`config.mk`:
```
export PLATFORM = ihp-sg13g2
export DESIGN_NAME = uart_tx_sched
export DESIGN_NICKNAME = d
export VERILOG_FILES = /design/src/rtl/uart_sched_pkg.sv /design/src/rtl/rr_pick.sv /design/src/rtl/uart_tx_sched.sv
export SDC_FILE = /design/constraint.sdc
export NUM_CORES = 1
export LEC_CHECK = 0
export ABC_AREA = 1
export BUFFER_PORTS_ARGS = -buffer_cell sg13g2_buf_2
export CAP_MARGIN = 20
export CORE_MARGIN = 22
export CORE_UTILIZATION = 29
export CTS_CLUSTER_DIAMETER = 120
export DETAILED_ROUTE_END_ITERATION = 7
export GPL_TIMING_DRIVEN = 0
export HOLD_SLACK_MARGIN = 0.02
export PLACE_DENSITY_LB_ADDON = 0.3
export SLEW_MARGIN = 20
export SYNTH_ARGS = -nofsm -noshare
export SYNTH_HDL_FRONTEND = slang
export SYNTH_HIERARCHICAL = 1
export SYNTH_SLANG_ARGS = --single-unit
```
`constraint.sdc`:
```
create_clock -name i_clk -period 1.1 [get_ports i_clk]
set_input_delay 0.055 -clock i_clk [delete_from_list [all_inputs] [get_ports i_clk]]
set_output_delay 0.055 -clock i_clk [all_outputs]
set_load 0.02 [all_outputs]
```
`src/rtl/uart_sched_pkg.sv`:
```
// Shared types and constants for the uart_tx_sched scheduler.
// UART_SCHED_TAG_EN adds the TAG state used to prefix packets with an id byte.
package uart_sched_pkg;

  localparam int MaxReq = 8;

  // Low three bits of TagBase are reserved for the requester id.
  localparam logic [7:0] TagMask = 8'hF8;

  typedef enum logic [2:0] {
    ST_IDLE    = 3'd0,
`ifdef UART_SCHED_TAG_EN
    ST_TAG     = 3'd1,
`endif
    ST_LOAD    = 3'd2,
    ST_SEND    = 3'd3,
    ST_WAIT_HI = 3'd4,
    ST_WAIT_LO = 3'd5
  } state_t;

  function automatic int idxWidth(input int n);
    return (n <= 2) ? 1 : $clog2(n);
  endfunction

endpackage

```
`src/rtl/rr_pick.sv`:
```
// Combinational rotate-priority picker: first set bit of i_valid searching
// upward from i_ptr+1, wrapping modulo N.
module rr_pick #(
  parameter int N    = 4,
  parameter int IdxW = 2
) (
  input  logic [N-1:0]    i_valid,
  input  logic [IdxW-1:0] i_ptr,
  output logic [N-1:0]    o_grant,
  output logic [IdxW-1:0] o_idx,
  output logic            o_any
);

  logic [IdxW-1:0] w_cand;

  always_comb begin
    o_grant = '0;
    o_idx   = '0;
    o_any   = 1'b0;
    w_cand  = '0;
    for (int k = 1; k <= N; k++) begin
      w_cand = IdxW'((int'(i_ptr) + k) % N);
      if (!o_any && i_valid[w_cand]) begin
        o_any           = 1'b1;
        o_grant[w_cand] = 1'b1;
        o_idx           = w_cand;
      end
    end
  end

endmodule

```
`src/rtl/uart_tx_sched.sv`:
```
// Round-robin scheduler sharing one uart_tx between NumReq byte-stream requesters.
// Define UART_SCHED_TAG_EN to prefix every packet with the tag byte TagBase|id.
module uart_tx_sched
  import uart_sched_pkg::*;
#(
  parameter int         NumReq  = 4,
  parameter logic [7:0] TagBase = 8'hA0
) (
  input  logic                  i_clk,
  input  logic                  i_rst,
  input  logic [NumReq-1:0]     i_req_valid,
  input  logic [NumReq*8-1:0]   i_req_data,
  input  logic [NumReq-1:0]     i_req_last,
  output logic [NumReq-1:0]     o_req_ready,
  output logic [NumReq-1:0]     o_grant,
  output logic                  o_tx_enable,
  output logic [7:0]            o_tx_data,
  input  logic                  i_tx_busy,
  output logic                  o_busy
);

  localparam int IdxW = idxWidth(NumReq);

  state_t            r_state;
  state_t            w_stateNext;
  logic [NumReq-1:0] r_grant;
  logic [IdxW-1:0]   r_idx;
  logic [IdxW-1:0]   r_ptr;
  logic              r_lastQ;
  logic [7:0]        r_txData;

  logic [NumReq-1:0] w_pickGrant;
  logic [IdxW-1:0]   w_pickIdx;
  logic              w_pickAny;
  logic              w_handshake;
  logic              w_ownLast;
  logic [7:0]        w_ownData;
  logic              w_sentTag;

  rr_pick #(
    .N    (NumReq),
    .IdxW (IdxW)
  ) u_pick (
    .i_valid (i_req_valid),
    .i_ptr   (r_ptr),
    .o_grant (w_pickGrant),
    .o_idx   (w_pickIdx),
    .o_any   (w_pickAny)
  );

  // Ready depends on state and grant only, so a producer may wait on it.
  assign o_req_ready = r_grant & {NumReq{r_state == ST_LOAD}};
  assign w_handshake = |(i_req_valid & o_req_ready);

  always_comb begin
    w_ownData = '0;
    w_ownLast = 1'b0;
    for (int r = 0; r < NumReq; r++) begin
      if (r_grant[r]) begin
        w_ownData = i_req_data[8*r +: 8];
        w_ownLast = i_req_last[r];
      end
    end
  end

`ifdef UART_SCHED_TAG_EN
  logic       r_tagSent;
  logic [7:0] w_tagByte;

  assign w_tagByte = (TagBase & TagMask) | 8'(r_idx);
  assign w_sentTag = r_tagSent;

  always_ff @(posedge i_clk) begin
    if (i_rst) begin
      r_tagSent <= 1'b0;
    end else if (r_state == ST_TAG) begin
      r_tagSent <= 1'b1;
    end else if (r_state == ST_LOAD && w_handshake) begin
      r_tagSent <= 1'b0;
    end
  end
`else
  logic [7:0] w_unusedTagBase;

  assign w_unusedTagBase = TagBase;
  assign w_sentTag       = 1'b0;
`endif

  always_comb begin
    w_stateNext = r_state;
    case (r_state)
      ST_IDLE: begin
        // Never start while a frame is still leaving uart_tx (e.g. after reset).
        if (!i_tx_busy && w_pickAny) begin
`ifdef UART_SCHED_TAG_EN
          w_stateNext = ST_TAG;
`else
          w_stateNext = ST_LOAD;
`endif
        end
      end
`ifdef UART_SCHED_TAG_EN
      ST_TAG:     w_stateNext = ST_SEND;
`endif
      ST_LOAD: begin
        if (w_handshake) w_stateNext = ST_SEND;
      end
      ST_SEND:    w_stateNext = ST_WAIT_HI;
      ST_WAIT_HI: begin
        if (i_tx_busy) w_stateNext = ST_WAIT_LO;
      end
      ST_WAIT_LO: begin
        if (!i_tx_busy) begin
          if (r_lastQ && !w_sentTag) w_stateNext = ST_IDLE;
          else                       w_stateNext = ST_LOAD;
        end
      end
      default:    w_stateNext = ST_IDLE;
    endcase
  end

  always_ff @(posedge i_clk) begin
    if (i_rst) r_state <= ST_IDLE;
    else       r_state <= w_stateNext;
  end

  // Grant, pointer and the byte register only move at packet boundaries or loads.
  always_ff @(posedge i_clk) begin
    if (i_rst) begin
      r_grant  <= '0;
      r_idx    <= '0;
      r_ptr    <= IdxW'(NumReq - 1);
      r_lastQ  <= 1'b0;
      r_txData <= 8'h00;
    end else begin
      case (r_state)
        ST_IDLE: begin
          if (w_stateNext != ST_IDLE) begin
            r_grant <= w_pickGrant;
            r_idx   <= w_pickIdx;
          end
        end
`ifdef UART_SCHED_TAG_EN
        ST_TAG: r_txData <= w_tagByte;
`endif
        ST_LOAD: begin
          if (w_handshake) begin
            r_txData <= w_ownData;
            r_lastQ  <= w_ownLast;
          end
        end
        ST_WAIT_LO: begin
          if (!i_tx_busy && r_lastQ && !w_sentTag) begin
            r_grant <= '0;
            r_ptr   <= r_idx;
            r_lastQ <= 1'b0;
          end
        end
        default: ;
      endcase
    end
  end

  assign o_grant     = r_grant;
  assign o_tx_enable = (r_state == ST_SEND);
  assign o_tx_data   = r_txData;
  assign o_busy      = (r_state != ST_IDLE);

endmodule
```
`ihp-sg13g2_excerpts/config.mk`:
```
# From ihp-sg13g2/config.mk (excerpt)
# A value set with ?= is a default, which the design's own settings replace.
export DONT_USE_CELLS += \
sg13g2_lgcp_1 \
sg13g2_sighold \
sg13g2_slgcp_1 \
sg13g2_dfrbp_2
export MIN_ROUTING_LAYER    ?= Metal2
export MAX_ROUTING_LAYER    ?= Metal5
```
`ihp-sg13g2_excerpts/tech.lef`:
```
# From ihp-sg13g2/lef/sg13g2_tech.lef (excerpt)
LAYER Metal1
  TYPE ROUTING ;
  DIRECTION HORIZONTAL ;
  PITCH 0.42 ;
  WIDTH 0.16 ;
END Metal1
LAYER Metal2
  TYPE ROUTING ;
  DIRECTION VERTICAL ;
  PITCH 0.48 ;
  WIDTH 0.20 ;
END Metal2
LAYER Metal3
  TYPE ROUTING ;
  DIRECTION HORIZONTAL ;
  PITCH 0.42 ;
  WIDTH 0.20 ;
END Metal3
LAYER Metal4
  TYPE ROUTING ;
  DIRECTION VERTICAL ;
  PITCH 0.48 ;
  WIDTH 0.20 ;
END Metal4
LAYER Metal5
  TYPE ROUTING ;
  DIRECTION HORIZONTAL ;
  PITCH 0.42 ;
  WIDTH 0.20 ;
END Metal5
# From ihp-sg13g2/lef/sg13g2_stdcell.lef (excerpt)
SITE CoreSite
  CLASS CORE ;
  SIZE 0.48 BY 3.78 ;
END CoreSite
```
`ihp-sg13g2_excerpts/setRC.tcl`:
```
# From ihp-sg13g2/setRC.tcl (excerpt)
# Resistance in kohm and capacitance in pF, per um of wire. Final timing uses extracted values instead.
set_layer_rc -layer Metal2 -resistance 2.53519E-03 -capacitance 1.69121E-04
set_layer_rc -layer Metal3 -resistance 1.54329E-03 -capacitance 1.82832E-04
set_layer_rc -layer Metal4 -resistance 6.31424E-04 -capacitance 1.66454E-04
set_layer_rc -layer Metal5 -resistance 6.84051E-04 -capacitance 8.57431E-05
set_wire_rc -signal -resistance 2.07259E-03 -capacitance 1.73072E-04
set_wire_rc -clock -resistance 2.48603E-03 -capacitance 1.44812E-04
```
`ihp-sg13g2_excerpts/cells.lib`:
```
/* Parts of the Liberty data used for synthesis and timing (excerpt, values as in the source). It
   holds, for a selection of cell families, the type with the most instances after synthesis (run
   1). Some cells of the worst setup path after layout (run 1) are included. Some of that path's
   arcs have their delay table, with only the index points near the path's slews and loads. The
   other tables are samples, cut to their first index points. Everything else is left out. */
/* ihp-sg13g2/lib/sg13g2_stdcell_typ_1p20V_25C.lib */
library (sg13g2_stdcell_typ_1p20V_25C) {
  delay_model : table_lookup;
  capacitive_load_unit (1,pf);
  leakage_power_unit : "1pW";
  time_unit : "1ns";
  voltage_unit : "1V";
  input_threshold_pct_fall : 50;
  input_threshold_pct_rise : 50;
  nom_temperature : 25;
  nom_voltage : 1.2;
  output_threshold_pct_fall : 50;
  output_threshold_pct_rise : 50;
  slew_lower_threshold_pct_fall : 20;
  slew_lower_threshold_pct_rise : 20;
  slew_upper_threshold_pct_fall : 80;
  slew_upper_threshold_pct_rise : 80;
  operating_conditions (sg13g2_stdcell_typ_1p20V_25C) {
    process : 1;
    temperature : 25;
    voltage : 1.2;
  }
  power_lut_template (POWER_7x7ds1) {
    variable_1 : input_transition_time;
    variable_2 : total_output_net_capacitance;
  }
  lu_table_template (TIMING_DELAY_7x7ds1) {
    variable_1 : input_net_transition;
    variable_2 : total_output_net_capacitance;
  }
  cell (sg13g2_a21oi_1) {
    area : 9.072;
    cell_leakage_power : 114.477;
    pin (Y) {
      direction : "output";
      function : "!((A1*A2)+B1)";
      max_capacitance : 0.3;
      internal_power () {
        related_pin : "B1";
        rise_power (POWER_7x7ds1) {
          index_1 ("0.0186, 0.0966, 0.174");
          index_2 ("0.001, 0.0234, 0.039");
          values ( \
            "0.00220478, 0.00264468, 0.0026041", \
            "0.00214634, 0.00240001, 0.00244723", \
            "0.00229774, 0.00232475, 0.00238325" \
          );
        }
      }
    }
    pin (A1) {
      direction : "input";
      capacitance : 0.00301392;
    }
    pin (A2) {
      direction : "input";
      capacitance : 0.00304949;
    }
    pin (B1) {
      direction : "input";
      capacitance : 0.00287829;
    }
  }
  cell (sg13g2_buf_16) {
    area : 45.36;
    pin (X) {
      direction : "output";
      function : "A";
      max_capacitance : 4.8;
      timing () {
        related_pin : "A";
        timing_sense : positive_unate;
        timing_type : combinational;
        cell_fall (TIMING_DELAY_7x7ds1) {
          index_1 ("0.0186, 0.0966, 0.174");
          index_2 ("0.001, 0.3744, 0.624");
          values ( \
            "0.0631229, 0.12956, 0.165312", \
            "0.100157, 0.167888, 0.203552", \
            "0.124746, 0.194519, 0.230303" \
          );
        }
      }
    }
    pin (A) {
      direction : "input";
      capacitance : 0.0170499;
    }
  }
  cell (sg13g2_dfrbpq_2) {
    area : 50.8032;
    pin (Q) {
      direction : "output";
      function : "IQ";
      max_capacitance : 0.6;
      timing () {
        related_pin : "CLK";
        timing_sense : non_unate;
        timing_type : rising_edge;
        cell_fall (TIMING_DELAY_7x7ds1) {
          index_1 ("0.0186, 0.0966, 0.174");
          index_2 ("0.001, 0.0468");
          values ( \
            "0.166796, 0.229169", \
            "0.204373, 0.266674", \
            "0.229688, 0.291984" \
          );
        }
      }
    }
    pin (CLK) {
      direction : "input";
      capacitance : 0.00277906;
    }
    pin (D) {
      direction : "input";
      capacitance : 0.00142328;
    }
    pin (RESET_B) {
      direction : "input";
      capacitance : 0.00513072;
    }
    ff (IQ,IQN) {
      clear : "RESET_B'";
      clocked_on : "CLK";
      next_state : "D";
    }
  }
  cell (sg13g2_inv_1) {
    area : 5.4432;
    pin (Y) {
      direction : "output";
      function : "!(A)";
      max_capacitance : 0.3;
      timing () {
        related_pin : "A";
        timing_sense : negative_unate;
        timing_type : combinational;
        cell_rise (TIMING_DELAY_7x7ds1) {
          index_1 ("0.0966, 0.174, 0.3294");
          index_2 ("0.001, 0.0234");
          values ( \
            "0.0398334, 0.127379", \
            "0.0494593, 0.16103", \
            "0.06145, 0.213087" \
          );
        }
      }
    }
    pin (A) {
      direction : "input";
      capacitance : 0.00286745;
    }
  }
  cell (sg13g2_inv_4) {
    area : 10.8864;
    pin (Y) {
      direction : "output";
      function : "!(A)";
      max_capacitance : 1.2;
      timing () {
        related_pin : "A";
        timing_sense : negative_unate;
        timing_type : combinational;
        cell_fall (TIMING_DELAY_7x7ds1) {
          index_1 ("0.0186, 0.0966, 0.174");
          index_2 ("0.001, 0.0936");
          values ( \
            "0.0162646, 0.0721143", \
            "0.0319803, 0.117677", \
            "0.0399339, 0.151627" \
          );
        }
      }
    }
    pin (A) {
      direction : "input";
      capacitance : 0.0112211;
    }
  }
  cell (sg13g2_nand2_1) {
    area : 7.2576;
    cell_leakage_power : 81.2456;
    pin (Y) {
      direction : "output";
      function : "!(A*B)";
      max_capacitance : 0.3;
      internal_power () {
        related_pin : "B";
        rise_power (POWER_7x7ds1) {
          index_1 ("0.0186, 0.0966, 0.174");
          index_2 ("0.001, 0.0234, 0.039");
          values ( \
            "0.00191815, 0.00206323, 0.00203896", \
            "0.00176814, 0.00192937, 0.00193448", \
            "0.00188254, 0.00186873, 0.00190522" \
          );
        }
      }
    }
    pin (A) {
      direction : "input";
      capacitance : 0.00288593;
    }
    pin (B) {
      direction : "input";
      capacitance : 0.00297812;
    }
  }
  cell (sg13g2_nand3_1) {
    area : 9.072;
    pin (Y) {
      direction : "output";
      function : "!(A*B*C)";
      max_capacitance : 0.3;
      timing () {
        related_pin : "A";
        timing_sense : negative_unate;
        timing_type : combinational;
        cell_fall (TIMING_DELAY_7x7ds1) {
          index_1 ("0.0186, 0.0966, 0.174");
          index_2 ("0.001, 0.0234, 0.039");
          values ( \
            "0.0439296, 0.180243, 0.273306", \
            "0.0694206, 0.217081, 0.310674", \
            "0.0856332, 0.252329, 0.347774" \
          );
        }
      }
    }
    pin (A) {
      direction : "input";
      capacitance : 0.00287977;
    }
    pin (B) {
      direction : "input";
      capacitance : 0.00300949;
    }
    pin (C) {
      direction : "input";
      capacitance : 0.00297917;
    }
  }
  cell (sg13g2_nor2_1) {
    area : 7.2576;
    cell_leakage_power : 82.9235;
    pin (Y) {
      direction : "output";
      function : "!(A+B)";
      max_capacitance : 0.3;
    }
    pin (A) {
      direction : "input";
      capacitance : 0.00304068;
    }
    pin (B) {
      direction : "input";
      capacitance : 0.00291906;
    }
  }
  cell (sg13g2_nor2_2) {
    area : 10.8864;
    pin (Y) {
      direction : "output";
      function : "!(A+B)";
      max_capacitance : 0.3;
      timing () {
        related_pin : "A";
        timing_sense : negative_unate;
        timing_type : combinational;
        cell_rise (TIMING_DELAY_7x7ds1) {
          index_1 ("0.0186, 0.0966, 0.174");
          index_2 ("0.001, 0.0234");
          values ( \
            "0.0393946, 0.106203", \
            "0.0627281, 0.136898", \
            "0.0745904, 0.16073" \
          );
        }
      }
      timing () {
        related_pin : "B";
        timing_sense : negative_unate;
        timing_type : combinational;
        cell_rise (TIMING_DELAY_7x7ds1) {
          index_1 ("0.0186, 0.0966");
          index_2 ("0.001, 0.0234, 0.039");
          values ( \
            "0.0310609, 0.0993172, 0.144975", \
            "0.0515849, 0.133242, 0.179925" \
          );
        }
      }
    }
    pin (A) {
      direction : "input";
      capacitance : 0.00580332;
    }
    pin (B) {
      direction : "input";
      capacitance : 0.00560432;
    }
  }
}
```
# --- Yosys cells after proc, flatten, opt, wreduce, memory -nomap -nowiden ---
# Cells that the tools add are included.
classes:
  add_sub_neg: 4
  multipliers: 0
  n_div: 0
  n_lt_le_gt_ge: 8
  eq_ne: 7
  shifts: 0
  mux: 48
  n_bitwise: 5
  n_reduce_logical: 24
op_table:
  columns: ["operator", "n"]
  rows:
  - ["two-way mux 8 bit", 4]
  - ["two-way mux 4 bit", 6]
  - ["two-way mux 1 bit", 18]
  - ["one-hot mux 3 bit (5 select lines)", 1]
  - ["less-than comparator 2 x 3 -> 1 bit (second input constant)", 4]
  - ["two-way mux 3 bit", 4]
  - ["bitwise OR 4 bit", 3]
  - ["two-way mux 2 bit", 5]
  - ["logical AND 1 bit", 9]
  - ["AND 4 bit", 2]
  - ["binary-select mux 1 bit (select 2 bit)", 4]
  - ["demux 1 bit (select 2 bit)", 4]
  - [">= comparator 2 x 1 -> 1 bit (second input constant)", 4]
  - ["one-hot mux 4 bit (2 select lines)", 1]
  - ["== test 3 x 2 -> 1 bit (second input constant)", 2]
  - ["== test 3 bit (second input constant)", 2]
  - ["!= test 2 bit (second input constant)", 3]
  - ["AND reduction 2 bit", 3]
  - ["AND reduction 3 bit", 2]
  - ["nonzero test 3 bit", 2]
  - ["adder 2 x 1 -> 2 bit (second input constant)", 2]
  - ["adder 2 bit (second input constant)", 2]
  - ["logical NOT 1 bit", 4]
  - ["nonzero test 2 bit", 2]
  - ["other kinds (3)", 3]
totals:
  reg_bits: 20
  latch_bits: 0
  mem_bits_rw: 0
  romBits: 0
  output_inout_bits: 18
  n_memories: 0

# --- Longest topological paths before layout ---
# Gate-level depths: netlist (run 1).
logic_depth:
  word_depth: 19
  ltp_mapped: 13

# --- Cells and area by module ---
# Netlist (run 1), hierarchy kept.
modules_own_cells:
  columns: ["module", "n_inst", "cells_per_inst", "area_per_inst_um2", "seq_area_each_um2"]
  rows:
  - ["uart_tx_sched", 1, 196, 2527.4, 979.8]
  - ["rr_pick", 1, 77, 705.8, 0.0]

# --- Worst setup path before layout (run 1) ---
# OpenSTA, ideal clock, no wires.
synth_timing:
  path_type: "reg-to-reg"
  startpoint: "register r_ptr[0]"
  endpoint: "register r_grant[0], in the netlist o_grant[0]"
  setup_ps: 120
  arrival_ps: 1041
  required_time_ps: 980
  path_slack_ps: -61
  stages_incl_launch_ff: 13
  n_path_buf: 1
  synth_period_minus_slack_ps: 1161
  cell_sequence: "dfrbpq_1 buf_16 nand2_1 nand2_1 nor2_1 nand3_1 inv_1 nor2_1 nor2b_2 nor2_2 inv_4 nor2_1 nor3_2"
synth_via:
  elab_chain_cells: 19
synth_lines:
  columns: ["element", "line_no", "rtl"]
  rows:
  - ["from (decl)", "uart_tx_sched.sv:28", "logic [IdxW-1:0] r_ptr;"]
  - ["from (signal assigned)", "uart_tx_sched.sv:132", "r_ptr <= IdxW'(NumReq - 1);"]
  - ["from (signal assigned)", "uart_tx_sched.sv:155", "r_ptr <= r_idx;"]
  - ["adder 2 x 1 -> 2 bit", "rr_pick.sv:22", "w_cand = IdxW'((int'(i_ptr) + k) % N);"]
  - ["binary-select mux 1 bit (select 2 bit)", "rr_pick.sv:23", "if (!o_any && i_valid[w_cand]) begin"]
  - ["two-way mux 1 bit (implied by the code)", "rr_pick.sv:23", null]
  - ["two-way mux 1 bit", "rr_pick.sv:23", null]
  - ["logical NOT 1 bit", "rr_pick.sv:23", null]
  - ["logical AND 1 bit", "rr_pick.sv:23", null]
  - ["two-way mux 1 bit", "rr_pick.sv:23", null]
  - ["logical NOT 1 bit", "rr_pick.sv:23", null]
  - ["[... 4 more ...]", null, null]
  - ["two-way mux 1 bit *", "rr_pick.sv:23", null]
  - ["via w_pickAny", "uart_tx_sched.sv:34", "logic w_pickAny;"]
  - ["logical AND 1 bit *", "uart_tx_sched.sv:94", "if (!i_tx_busy && w_pickAny) begin"]
  - ["two-way mux 3 bit *", "uart_tx_sched.sv:94", null]
  - ["one-hot mux 3 bit (5 select lines) *", "uart_tx_sched.sv:91", "case (r_state)"]
  - ["nonzero test 3 bit *", "uart_tx_sched.sv:138", "if (w_stateNext != ST_IDLE) begin"]
  - ["!= test 2 bit (no source line) *", null, null]
  - ["AND reduction 3 bit (no source line) *", null, null]
  - ["to (signal assigned)", "uart_tx_sched.sv:139", "r_grant <= w_pickGrant;"]
  - ["to (decl)", "uart_tx_sched.sv:26", "logic [NumReq-1:0] r_grant;"]
# The timed path passes the listed nets; every way through them passes the cells marked *. The select of a mux whose other input is x is not followed.
# A chain may end at the register's enable or synchronous reset.

# --- Final worst setup path (run 1) ---
layout_timing:
  startpoint: "register r_ptr[0]"
  endpoint: "register r_grant[1], in the netlist o_grant[1]"
# The elaborated chain is that of the path after synthesis.

# --- Use of the excerpt's cells after synthesis (run 1) ---
synth_cell_usage:
  columns: ["cell", "n", "total_area_um2"]
  rows:
  - ["nand2_1", 74, 537.1]
  - ["a21oi_1", 33, 299.4]
  - ["nor2_1", 24, 174.2]
  - ["inv_1", 20, 108.9]
  - ["nor2_2", 12, 130.6]
  - ["nand3_1", 11, 99.8]
  - ["inv_4", 3, 32.7]
  - ["buf_16", 1, 45.4]
  - ["types not in the excerpt (16)", 95, 1805.3]
  - ["all cells", 273, 3233.2]

# --- Worst setup path after layout (run 1), arc by arc ---
# Loads are pin plus wire capacitance. Wire resistance can move a delay away from a plain table lookup.
layout_path_start:
  path_type: "reg-to-reg"
  launch_clk_at_ns: 0.1886
layout_arcs:
  columns: ["cell", "pins", "edge_in_out", "input_wire_delay_ns", "input_transition_ns", "load_cap_pF", "cell_delay_ns", "out_arrival_ns"]
  rows:
  - ["dfrbpq_2", "CLK to Q", "rise to fall", 0.0000, 0.0386, 0.0273, 0.2121, 0.4006]
  - ["buf_16", "A to X", "fall to fall", 0.0002, 0.0542, 0.0271, 0.0846, 0.4855]
  - ["buf_16", "A to X", "fall to fall", 0.0005, 0.0222, 0.0537, 0.0741, 0.5601]
  - ["nand2_2", "A to Y", "fall to rise", 0.0004, 0.0255, 0.0108, 0.0368, 0.5973]
  - ["nand2_2", "A to Y", "rise to fall", 0.0001, 0.0390, 0.0125, 0.0597, 0.6571]
  - ["nor2_2", "A to Y", "fall to rise", 0.0002, 0.0504, 0.0083, 0.0717, 0.7290]
  - ["nand3_1", "A to Y", "rise to fall", 0.0001, 0.0542, 0.0094, 0.1088, 0.8379]
  - ["inv_1", "A to Y", "fall to rise", 0.0002, 0.1019, 0.0082, 0.0693, 0.9074]
  - ["nor2_2", "B to Y", "rise to fall", 0.0001, 0.0548, 0.0039, 0.0334, 0.9408]
  - ["nor2b_2", "B_N to Y", "fall to fall", 0.0000, 0.0264, 0.0157, 0.0929, 1.0338]
  - ["nor2_2", "B to Y", "fall to rise", 0.0001, 0.0405, 0.0330, 0.1368, 1.1708]
  - ["inv_4", "A to Y", "rise to fall", 0.0005, 0.1500, 0.0268, 0.0662, 1.2374]
  - ["nor2_2", "B to Y", "fall to rise", 0.0001, 0.0468, 0.0071, 0.0583, 1.2958]
  - ["nor3_2", "B to Y", "rise to fall", 0.0001, 0.0516, 0.0044, 0.0420, 1.3379]
layout_path_end:
  arrival_ns: 1.3379
  required_time_ns: 1.1729
  path_slack_ns: -0.1650

==> impl_table.tex, run 1 <==
\begin{tabular}{lr}
\hline
Metric & Value \\
\hline
\multicolumn{2}{l}{\textbf{Critical path}} \\
Worst-path maximum fanout & 8 \\
Critical Path Sink Type & register \\
Data arrival time at the worst-slack endpoint & 1340 ps \\
FF-to-FF setup slack & -160 ps \\
Crit path required time & 1170 ps \\
Length in cells of the worst reg-to-reg path & 13 \\
Destination of the worst register-to-register timing path & o\_grant[1] \\
Reg2reg start & r\_ptr[0] \\
Crit start category & register \\
Category of the critical setup timing path & register to register \\
\multicolumn{2}{l}{\textbf{Routing}} \\
DRC violation total after the first TritonRoute iteration & 96 \\
DRC violation count after routing & 0 \\
Count of TritonRoute iterations in the first routing pass & 4 \\
Detail Route Antenna Nets & 0 \\
Average wire per standard cell & 22.20 um \\
Aggregate routed wire length & 9.058 mm \\
Detail-routed via count per cell & 5.152 \\
Via count & 2102 \\
\multicolumn{2}{l}{\textbf{Timing}} \\
Crit path time final & 1265 ps \\
Setup Viol. Count Final & 14 \\
Final-layout setup total negative slack & -1056 ps \\
Worst rel slew slack & 91.30\% \\
PnR worst setup slack & -165.0 ps \\
Peak clock frequency supported by timing & 0.7905 GHz \\
Unrepaired setup endpoints after global routing & yes \\
Transition time at the pin with the least slew margin & 218.0 ps \\
Portion of the clock cycle consumed by the worst path in the final layout & 115.0\% \\
WHS & 86.96 ps \\
Number of hold violations in the final report & 0 \\
Pins over their fanout limit & 0 \\
Worst setup skew after layout & 4.309 ps \\
Final Max Slew Viols & 0 \\
\multicolumn{2}{l}{\textbf{Hold path}} \\
End point of the most critical hold path & r\_state[0] \\
Hold Path Origin & i\_tx\_busy \\
Cell count of the worst hold path & 3 \\
Worst hold-check path type & input port to register \\
\multicolumn{2}{l}{\textbf{Finish}} \\
Cell area after layout & 4768 um\^{}2 \\
Fraction of final layout cells with drive strength greater than 1 & 38.48\% \\
Filler instances & 696 \\
Growth of design area from synthesis to finish & 47.47\% \\
Ant. Diodes & 0 \\
Final std cells w/o fill & 408 \\
Final Util & 44.44\% \\
Net count of the finished layout & 450 \\
\multicolumn{2}{l}{\textbf{Power}} \\
Sum of internal, switching and leakage power & 2.056 mW \\
Switching power & 516.0 uW \\
Pwr per Cell Area & 431.3 nW/um\^{}2 \\
Portion of total power attributed to sequential cells & 52.4\% \\
Clock network fraction of total power & 18.0\% \\
Peak VDD IR & 0.006826 V \\
Combinational cell fraction of total power & 29.5\% \\
Pleak & 399.1 nW \\
Internal power contribution & 1.540 mW \\
Sw Share & 25.09\% \\
\multicolumn{2}{l}{\textbf{Placement}} \\
Buffers on Ports & 59 \\
Cells after DPL & 362 \\
Cell area after placement & 3992 um\^{}2 \\
Worst setup timing slack at the placement stage & -370.5 ps \\
Total half-perimeter wirelength after legalization and detailed placement & 6.977 mm \\
Placer Congestion & 0.5407 \\
\multicolumn{2}{l}{\textbf{Synth}} \\
Number of synthesis warnings & 4 \\
Number of cells produced by synthesis & 273 \\
Top area cells in the synthesized netlist & sg13g2\_dfrbpq\_1 (30\%), sg13g2\_nand2\_1 (17\%), sg13g2\_a21oi\_1 (9.3\%), sg13g2\_nand2b\_1 (7.0\%), sg13g2\_nor2\_1 (5.4\%) \\
Yosys top cell area share & 30.30\% \\
Largest family of logic cells by synthesized area & simple AND/OR/NAND/NOR gates \\
Mux share of post-synthesis cell area & 0\% \\
FF+latch count, synth & 20 \\
Post-Synthesis Cell Area & 3233 um\^{}2 \\
Share of synthesized cell area in and, or, nand and nor gates & 45.96\% \\
Post-synthesis compound-gate area fraction & 11.61\% \\
Share of synthesized area occupied by flip-flops and latches & 30.30\% \\
Library cell occupying the most area in the post-synthesis netlist & sg13g2\_dfrbpq\_1 \\
Unique cell type count in the Yosys netlist & 24 \\
Share of the synthesized netlist area taken by xor and xnor gates & 0.4489\% \\
Synthesized area per cell & 11.84 um\^{}2 \\
\multicolumn{2}{l}{\textbf{Die}} \\
Initial core utilization & 30.14\% \\
Die area & 22380 um\^{}2 \\
Die X & 149.6 um \\
Total I/O pin count & 61 \\
Die Span Y & 149.6 um \\
Cell row count & 27 \\
CORE AREA & 10730 um\^{}2 \\
Tapcells inserted & 0 \\
\multicolumn{2}{l}{\textbf{Global route}} \\
All-layer global routing usage & 5.486\% \\
GRT overflow & 0 \\
GR peak layer & Metal2 \\
GR Metal2 Demand/Resource & 14.47\% \\
Vias in the first global route & 2041 \\
Largest net degree at the start of global routing & 9 \\
Antenna violations before repair & 0 \\
Global-route wire length before repair & 13.48 mm \\
Metal3 usage & 8.160\% \\
Metal4 Resource Use GR & 0.1052\% \\
\multicolumn{2}{l}{\textbf{Clocking}} \\
Number of buffers created by CTS & 5 \\
Sink Count & 20 \\
Level count of the clock H-tree & 2 \\
Largest buffer count on any clock path & 2 \\
Clock-pin slew on the worst setup and hold paths & 40 ps \\
Root Buffer & sg13g2\_buf\_4 \\
TritonCTS clock tree & done \\
Worst-skew pair later-pin latency & 190 ps \\
\multicolumn{2}{l}{\textbf{Outcome}} \\
Violated checks & setup timing \\
Run status & complete, but fails checks \\
\multicolumn{2}{l}{\textbf{Job}} \\
Max\_cap viols & 0 \\
\hline
\end{tabular}
how the worst max path moves through the flow:
| stage | cells past startpoint | to | start |
|---|---|---|---|
| 2_1_floorplan | 12 | o_grant[0] | r_ptr[0] |
| 3_3_place_gp | 12 | o_grant[0] | r_ptr[0] |
| 3_5_place_dp | 13 | o_grant[1] | r_ptr[0] |
| 4_1_cts | 13 | o_grant[2] | r_ptr[0] |
| 5_1_grt | 13 | o_grant[2] | r_ptr[0] |
| 6_report | 13 | o_grant[1] | r_ptr[0] |
cell usage after synthesis:
cell type,number
sg13g2_nor3_2,6
sg13g2_inv_2,4
sg13g2_xnor2_1,1
sg13g2_nor2_1,24
sg13g2_inv_4,3
sg13g2_nand2b_1,25
sg13g2_buf_16,1
sg13g2_and2_1,1
sg13g2_a21oi_1,33
sg13g2_nor2b_1,5
sg13g2_tiehi,1
sg13g2_nand2_1,74
sg13g2_o21ai_1,6
sg13g2_nor2_2,12
sg13g2_buf_8,5
sg13g2_nand2_2,9
sg13g2_inv_1,20
sg13g2_buf_1,1
sg13g2_dfrbpq_1,20
sg13g2_nor2b_2,1
sg13g2_nor3_1,6
sg13g2_nand3_1,11
sg13g2_buf_4,2
sg13g2_a22oi_1,2
cell families after synthesis:
kind of cell,count (synthesis)
xor+xnor,1
buf+inv,36
flops,20
simple gates,174
compound gates,41
other cells,1
area by class of cell:
| type | count | area (um^2) | share of cell area [%] |
|---|---|---|---|
| tie | 20 | 145.2 | 3.044 |
| clock buffer | 8 | 94.35 | 1.979 |
| sequential | 20 | 988.8 | 20.74 |
| timing repair buffer | 108 | 1127 | 23.63 |
| multi-input combinational | 216 | 2014 | 42.24 |
| inverter | 27 | 177.8 | 3.729 |
| buffer | 9 | 221.4 | 4.642 |
registers in the layout, summed over array words and instances, names as in the netlist:
register,flops
o_grant,4
o_tx_data,8
r_idx,2
r_lastQ,1
r_ptr,2
r_state,3
what timing repair did:
action	4_1_cts	5_1_grt
gates resized for setup	37	26
setup buffers	32	7
endpoints found under the setup margin	17	19
hold buffers	1	0
pin swaps	17	21
hold endpoints to repair	2	0
placed cells by master (no fill, tap or decap):
cell type / netlist / routed
sg13g2_inv_4: 3 / 4
sg13g2_nand3_1: 11 / 11
sg13g2_dfrbpq_1: 20 / 15
sg13g2_buf_2: 0 / 61
sg13g2_inv_1: 20 / 18
sg13g2_nand2_2: 9 / 22
sg13g2_tiehi: 1 / 20
sg13g2_a21oi_2: 0 / 8
sg13g2_a22oi_1: 2 / 2
sg13g2_nor3_1: 6 / 3
sg13g2_buf_16: 1 / 6
sg13g2_nand2b_1: 25 / 25
sg13g2_nor2_1: 24 / 17
sg13g2_xnor2_1: 1 / 1
sg13g2_dfrbpq_2: 0 / 5
sg13g2_buf_8: 5 / 7
sg13g2_inv_2: 4 / 5
sg13g2_buf_4: 2 / 10
sg13g2_a21oi_1: 33 / 25
sg13g2_buf_1: 1 / 40
sg13g2_o21ai_1: 6 / 6
sg13g2_nor2_2: 12 / 19
sg13g2_nor3_2: 6 / 9
sg13g2_nand2_1: 74 / 61
sg13g2_nor2b_1: 5 / 5
sg13g2_and2_1: 1 / 1
sg13g2_dlygate4sd3_1: 0 / 1
sg13g2_nor2b_2: 1 / 1
worst max-delay path: stages (launching register included):
cell and delay [ps]:
sg13g2_dfrbpq_2 210, sg13g2_buf_16 80, sg13g2_buf_16 70, sg13g2_nand2_2 40, sg13g2_nand2_2 60, sg13g2_nor2_2 70
sg13g2_nand3_1 110, sg13g2_inv_1 70, sg13g2_nor2_2 30, sg13g2_nor2b_2 90, sg13g2_nor2_2 140, sg13g2_inv_4 70
sg13g2_nor2_2 60, sg13g2_nor3_2 40
metal layers:
layer   vias to the layer above  wire length [um]
Metal5                        -                 0
Metal4                        0               280
Metal3                       59              3714
Metal2                      917              5063
Metal1                     1126                 -
power by group through the flow:
| stage | Clock [mW] | Combinational (mW) | Sequential, mW |
|---|---|---|---|
| after floorplan | 0 | 0.290 | 1.10 |
| after global placement | 0 | 0.470 | 1.09 |
| after detailed placement | 0 | 0.488 | 1.09 |
| after CTS | 0.385 | 0.561 | 1.08 |
| after global routing | 0.417 | 0.663 | 1.08 |
| final | 0.371 | 0.607 | 1.08 |
Note: power is estimated with default switching activity, not from simulation.
==> inputs of run 2 (changes only) <==
==> constraint.sdc (replaced) <==
create_clock -name i_clk -period 1.1 [get_ports i_clk]
set_input_delay 0 -clock i_clk [delete_from_list [all_inputs] [get_ports i_clk]]
set_output_delay 0 -clock i_clk [all_outputs]
set_load 0.02 [all_outputs]
==> impl_table.tex, run 2 (same netlist as run 1, synthesis figures left out) <==
\begin{tabular}{lr}
\hline
Metric & Value \\
\hline
\multicolumn{2}{l}{\textbf{Clocking}} \\
Largest buffer count on any clock path & 2 (unchanged) \\
Sink Count & 20 (unchanged) \\
Number of buffers created by CTS & 5 (unchanged) \\
Clock-pin slew on the worst setup and hold paths & 40 ps (about the same) \\
TritonCTS clock tree & done (unchanged) \\
Worst-skew pair later-pin latency & 190 ps (about the same) \\
Root Buffer & sg13g2\_buf\_4 (unchanged) \\
Level count of the clock H-tree & 2 (unchanged) \\
\multicolumn{2}{l}{\textbf{Timing}} \\
Peak clock frequency supported by timing & 0.7905 GHz (about the same) \\
Pins over their fanout limit & 0 (unchanged) \\
Worst setup skew after layout & 4.309 ps (unchanged) \\
Unrepaired setup endpoints after global routing & yes (unchanged) \\
Transition time at the pin with the least slew margin & 212.3 ps (was 218.0 ps) \\
PnR worst setup slack & -165.0 ps (about the same) \\
WHS & 31.96 ps (was 86.96 ps) \\
Crit path time final & 1265 ps (about the same) \\
Number of hold violations in the final report & 0 (unchanged) \\
Setup Viol. Count Final & 14 (unchanged) \\
Final Max Slew Viols & 0 (unchanged) \\
Worst rel slew slack & 91.53\% (was 91.30\%) \\
Portion of the clock cycle consumed by the worst path in the final layout & 115.0\% (about the same) \\
\multicolumn{2}{l}{\textbf{Routing}} \\
Detail Route Antenna Nets & 0 (unchanged) \\
Detail-routed via count per cell & 5.147 (was 5.152) \\
Average wire per standard cell & 22.20 um (about the same) \\
Length of routed Metal3 wiring & 3.712 mm (was 3.714 mm) \\
DRC violation count after routing & 0 (unchanged) \\
Wire length on Metal2 & 5.054 mm (was 5.063 mm) \\
Metal4 wire length & 288 um (was 280 um) \\
DRC violation total after the first TritonRoute iteration & 96 (unchanged) \\
Aggregate routed wire length & 9.056 mm (was 9.058 mm) \\
Topmost layer with routed signal wires & Metal4 (unchanged) \\
Via count & 2100 (was 2102) \\
Count of TritonRoute iterations in the first routing pass & 4 (unchanged) \\
\multicolumn{2}{l}{\textbf{Finish}} \\
Area occupied by registers & 988.8 um\^{}2 (unchanged) \\
Fraction of final layout cells with drive strength greater than 1 & 38.24\% (was 38.48\%) \\
Cell area after layout & 4766 um\^{}2 (was 4768 um\^{}2) \\
Area of the multi-input gates & 2014 um\^{}2 (unchanged) \\
Final std cells w/o fill & 408 (unchanged) \\
Net count of the finished layout & 450 (unchanged) \\
Ant. Diodes & 0 (unchanged) \\
Number of flip-flops under the largest register name & 8 (unchanged) \\
Filler instances & 697 (was 696) \\
Highest-count cells in the layout ignoring fill and taps & sg13g2\_nand2\_1 (61), sg13g2\_buf\_2 (61), sg13g2\_buf\_1 (40), sg13g2\_a21oi\_1 (25), sg13g2\_nand2b\_1 (25) (unchanged) \\
Growth of design area from synthesis to finish & 47.42\% (was 47.47\%) \\
\multicolumn{2}{l}{\textbf{Critical path}} \\
Critical Path Sink Type & register (unchanged) \\
Most common cell type on the critical path & sg13g2\_nor2\_2 (unchanged) \\
Worst path max stage delay & 210 ps (about the same) \\
Worst-path maximum fanout & 8 (unchanged) \\
Crit path required time & 1170 ps (about the same) \\
Ordered cell list for the critical path & buf\_16, buf\_16, nand2\_2, nand2\_2, nor2\_2, nand3\_1, inv\_1, nor2\_2, nor2b\_2, nor2\_2, inv\_4, nor2\_2, nor3\_2 (unchanged) \\
Data arrival time at the worst-slack endpoint & 1340 ps (about the same) \\
Critical-path cell with the highest stage delay & sg13g2\_dfrbpq\_2 (unchanged) \\
Crit start category & register (unchanged) \\
FF-to-FF setup slack & -160 ps (about the same) \\
Category of the critical setup timing path & register to register (unchanged) \\
CP delay by family, top & simple AND/OR/NAND/NOR gates (unchanged) \\
Number of buffers and inverters on the critical path & 4 (unchanged) \\
\multicolumn{2}{l}{\textbf{Power}} \\
Peak VDD IR & 0.006823 V (was 0.006826 V) \\
Pwr per Cell Area & 431.2 nW/um\^{}2 (was 431.3 nW/um\^{}2) \\
Pleak & 399.0 nW (was 399.1 nW) \\
Sum of internal, switching and leakage power & 2.055 mW (was 2.056 mW) \\
\multicolumn{2}{l}{\textbf{Placement}} \\
Total half-perimeter wirelength after legalization and detailed placement & 6.977 mm (unchanged) \\
Buffers on Ports & 59 (unchanged) \\
Cell area after placement & 3992 um\^{}2 (unchanged) \\
Cells after DPL & 362 (unchanged) \\
Placer Congestion & 0.5407 (unchanged) \\
\multicolumn{2}{l}{\textbf{Global route}} \\
Global-route wire length before repair & 13.48 mm (unchanged) \\
Largest net degree at the start of global routing & 9 (unchanged) \\
All-layer global routing usage & 5.486\% (unchanged) \\
GRT overflow & 0 (unchanged) \\
Vias in the first global route & 2041 (unchanged) \\
Antenna violations before repair & 0 (unchanged) \\
\multicolumn{2}{l}{\textbf{Die}} \\
Die Span Y & 149.6 um (unchanged) \\
Die area & 22380 um\^{}2 (unchanged) \\
Tapcells inserted & 0 (unchanged) \\
Total I/O pin count & 61 (unchanged) \\
CORE AREA & 10730 um\^{}2 (unchanged) \\
Cell row count & 27 (unchanged) \\
Initial core utilization & 30.14\% (unchanged) \\
Die X & 149.6 um (unchanged) \\
\multicolumn{2}{l}{\textbf{Job}} \\
Max\_cap viols & 0 (unchanged) \\
\multicolumn{2}{l}{\textbf{Outcome}} \\
Violated checks & setup timing (unchanged) \\
Run status & complete, but fails checks (unchanged) \\
\multicolumn{2}{l}{\textbf{Hold path}} \\
Worst hold-check path type & input port to register (unchanged) \\
\hline
\end{tabular}
==> run 2: cell types whose count changed in the layout (fill, tap and decap cells not counted) <==
cell	change
sg13g2_inv_1	+1
sg13g2_inv_2	-1
==> run 2: power by group <==
part | internal (mW) | switching, mW
clock | 0.198 | 0.173
combinational | 0.292 | 0.314
sequential | 1.05 | 0.0285
total | 1.54 | 0.515
==> run 2: routing by layer <==
metal | GRT usage, % | vias to the layer above
Metal5 | 0 | -
Metal4 | 0.1052 | 0
Metal1 | - | 1126
Metal3 | 8.160 | 59
Metal2 | 14.47 | 915
==> run 2: final cells by class <==
cell class / instances / area share (%)
inverters: 27 / 3.692
flip-flops and latches: 20 / 20.75
tie cells: 20 / 3.045
multi-input cells: 216 / 42.25
plain buffers: 9 / 4.644
repair buffers: 108 / 23.64
clock buffers: 8 / 1.979
==> run 2: worst reg2reg max path, delay by kind of cell (launching register included) <==
| family | cells | stage delay [ps] |
|---|---|---|
| simple gates | 9 | 640 |
| buf+inv | 4 | 290 |
| flops | 1 | 210 |
==> run 2: timing repair <==
| action | 4_1_cts | 5_1_grt |
|---|---|---|
| hold buffers | 1 | 0 |
| endpoints found under the hold margin | 2 | 0 |
| resized for setup | 37 | 25 |
| cloned | 0 | 0 |
| pin swaps | 17 | 21 |
| setup buffers | 32 | 7 |
| endpoints found under the setup margin | 17 | 17 |
==> run 2: final timing paths <==
| kind | start | to | depth (start not counted) |
|---|---|---|---|
| max | r_ptr[0] | o_grant[1] | 13 |
| min | i_tx_busy | r_state[0] | 3 |
| max reg2reg | r_ptr[0] | o_grant[1] | 13 |
| min reg2reg | r_ptr[1] | r_ptr[1] | 2 |
==> run 2: through the flow <==
stage / worst slack (ps) / utilization (%) / TNS, ps
floorplan: 7.391 / - / 0
global placement: -143.3 / 36.46 / -638.9
detailed placement: -370.5 / 37.21 / -4602
CTS: -117.6 / 42.52 / -632.6
global route: -246.9 / 44.43 / -2253
finish: -165.0 / 44.43 / -1056
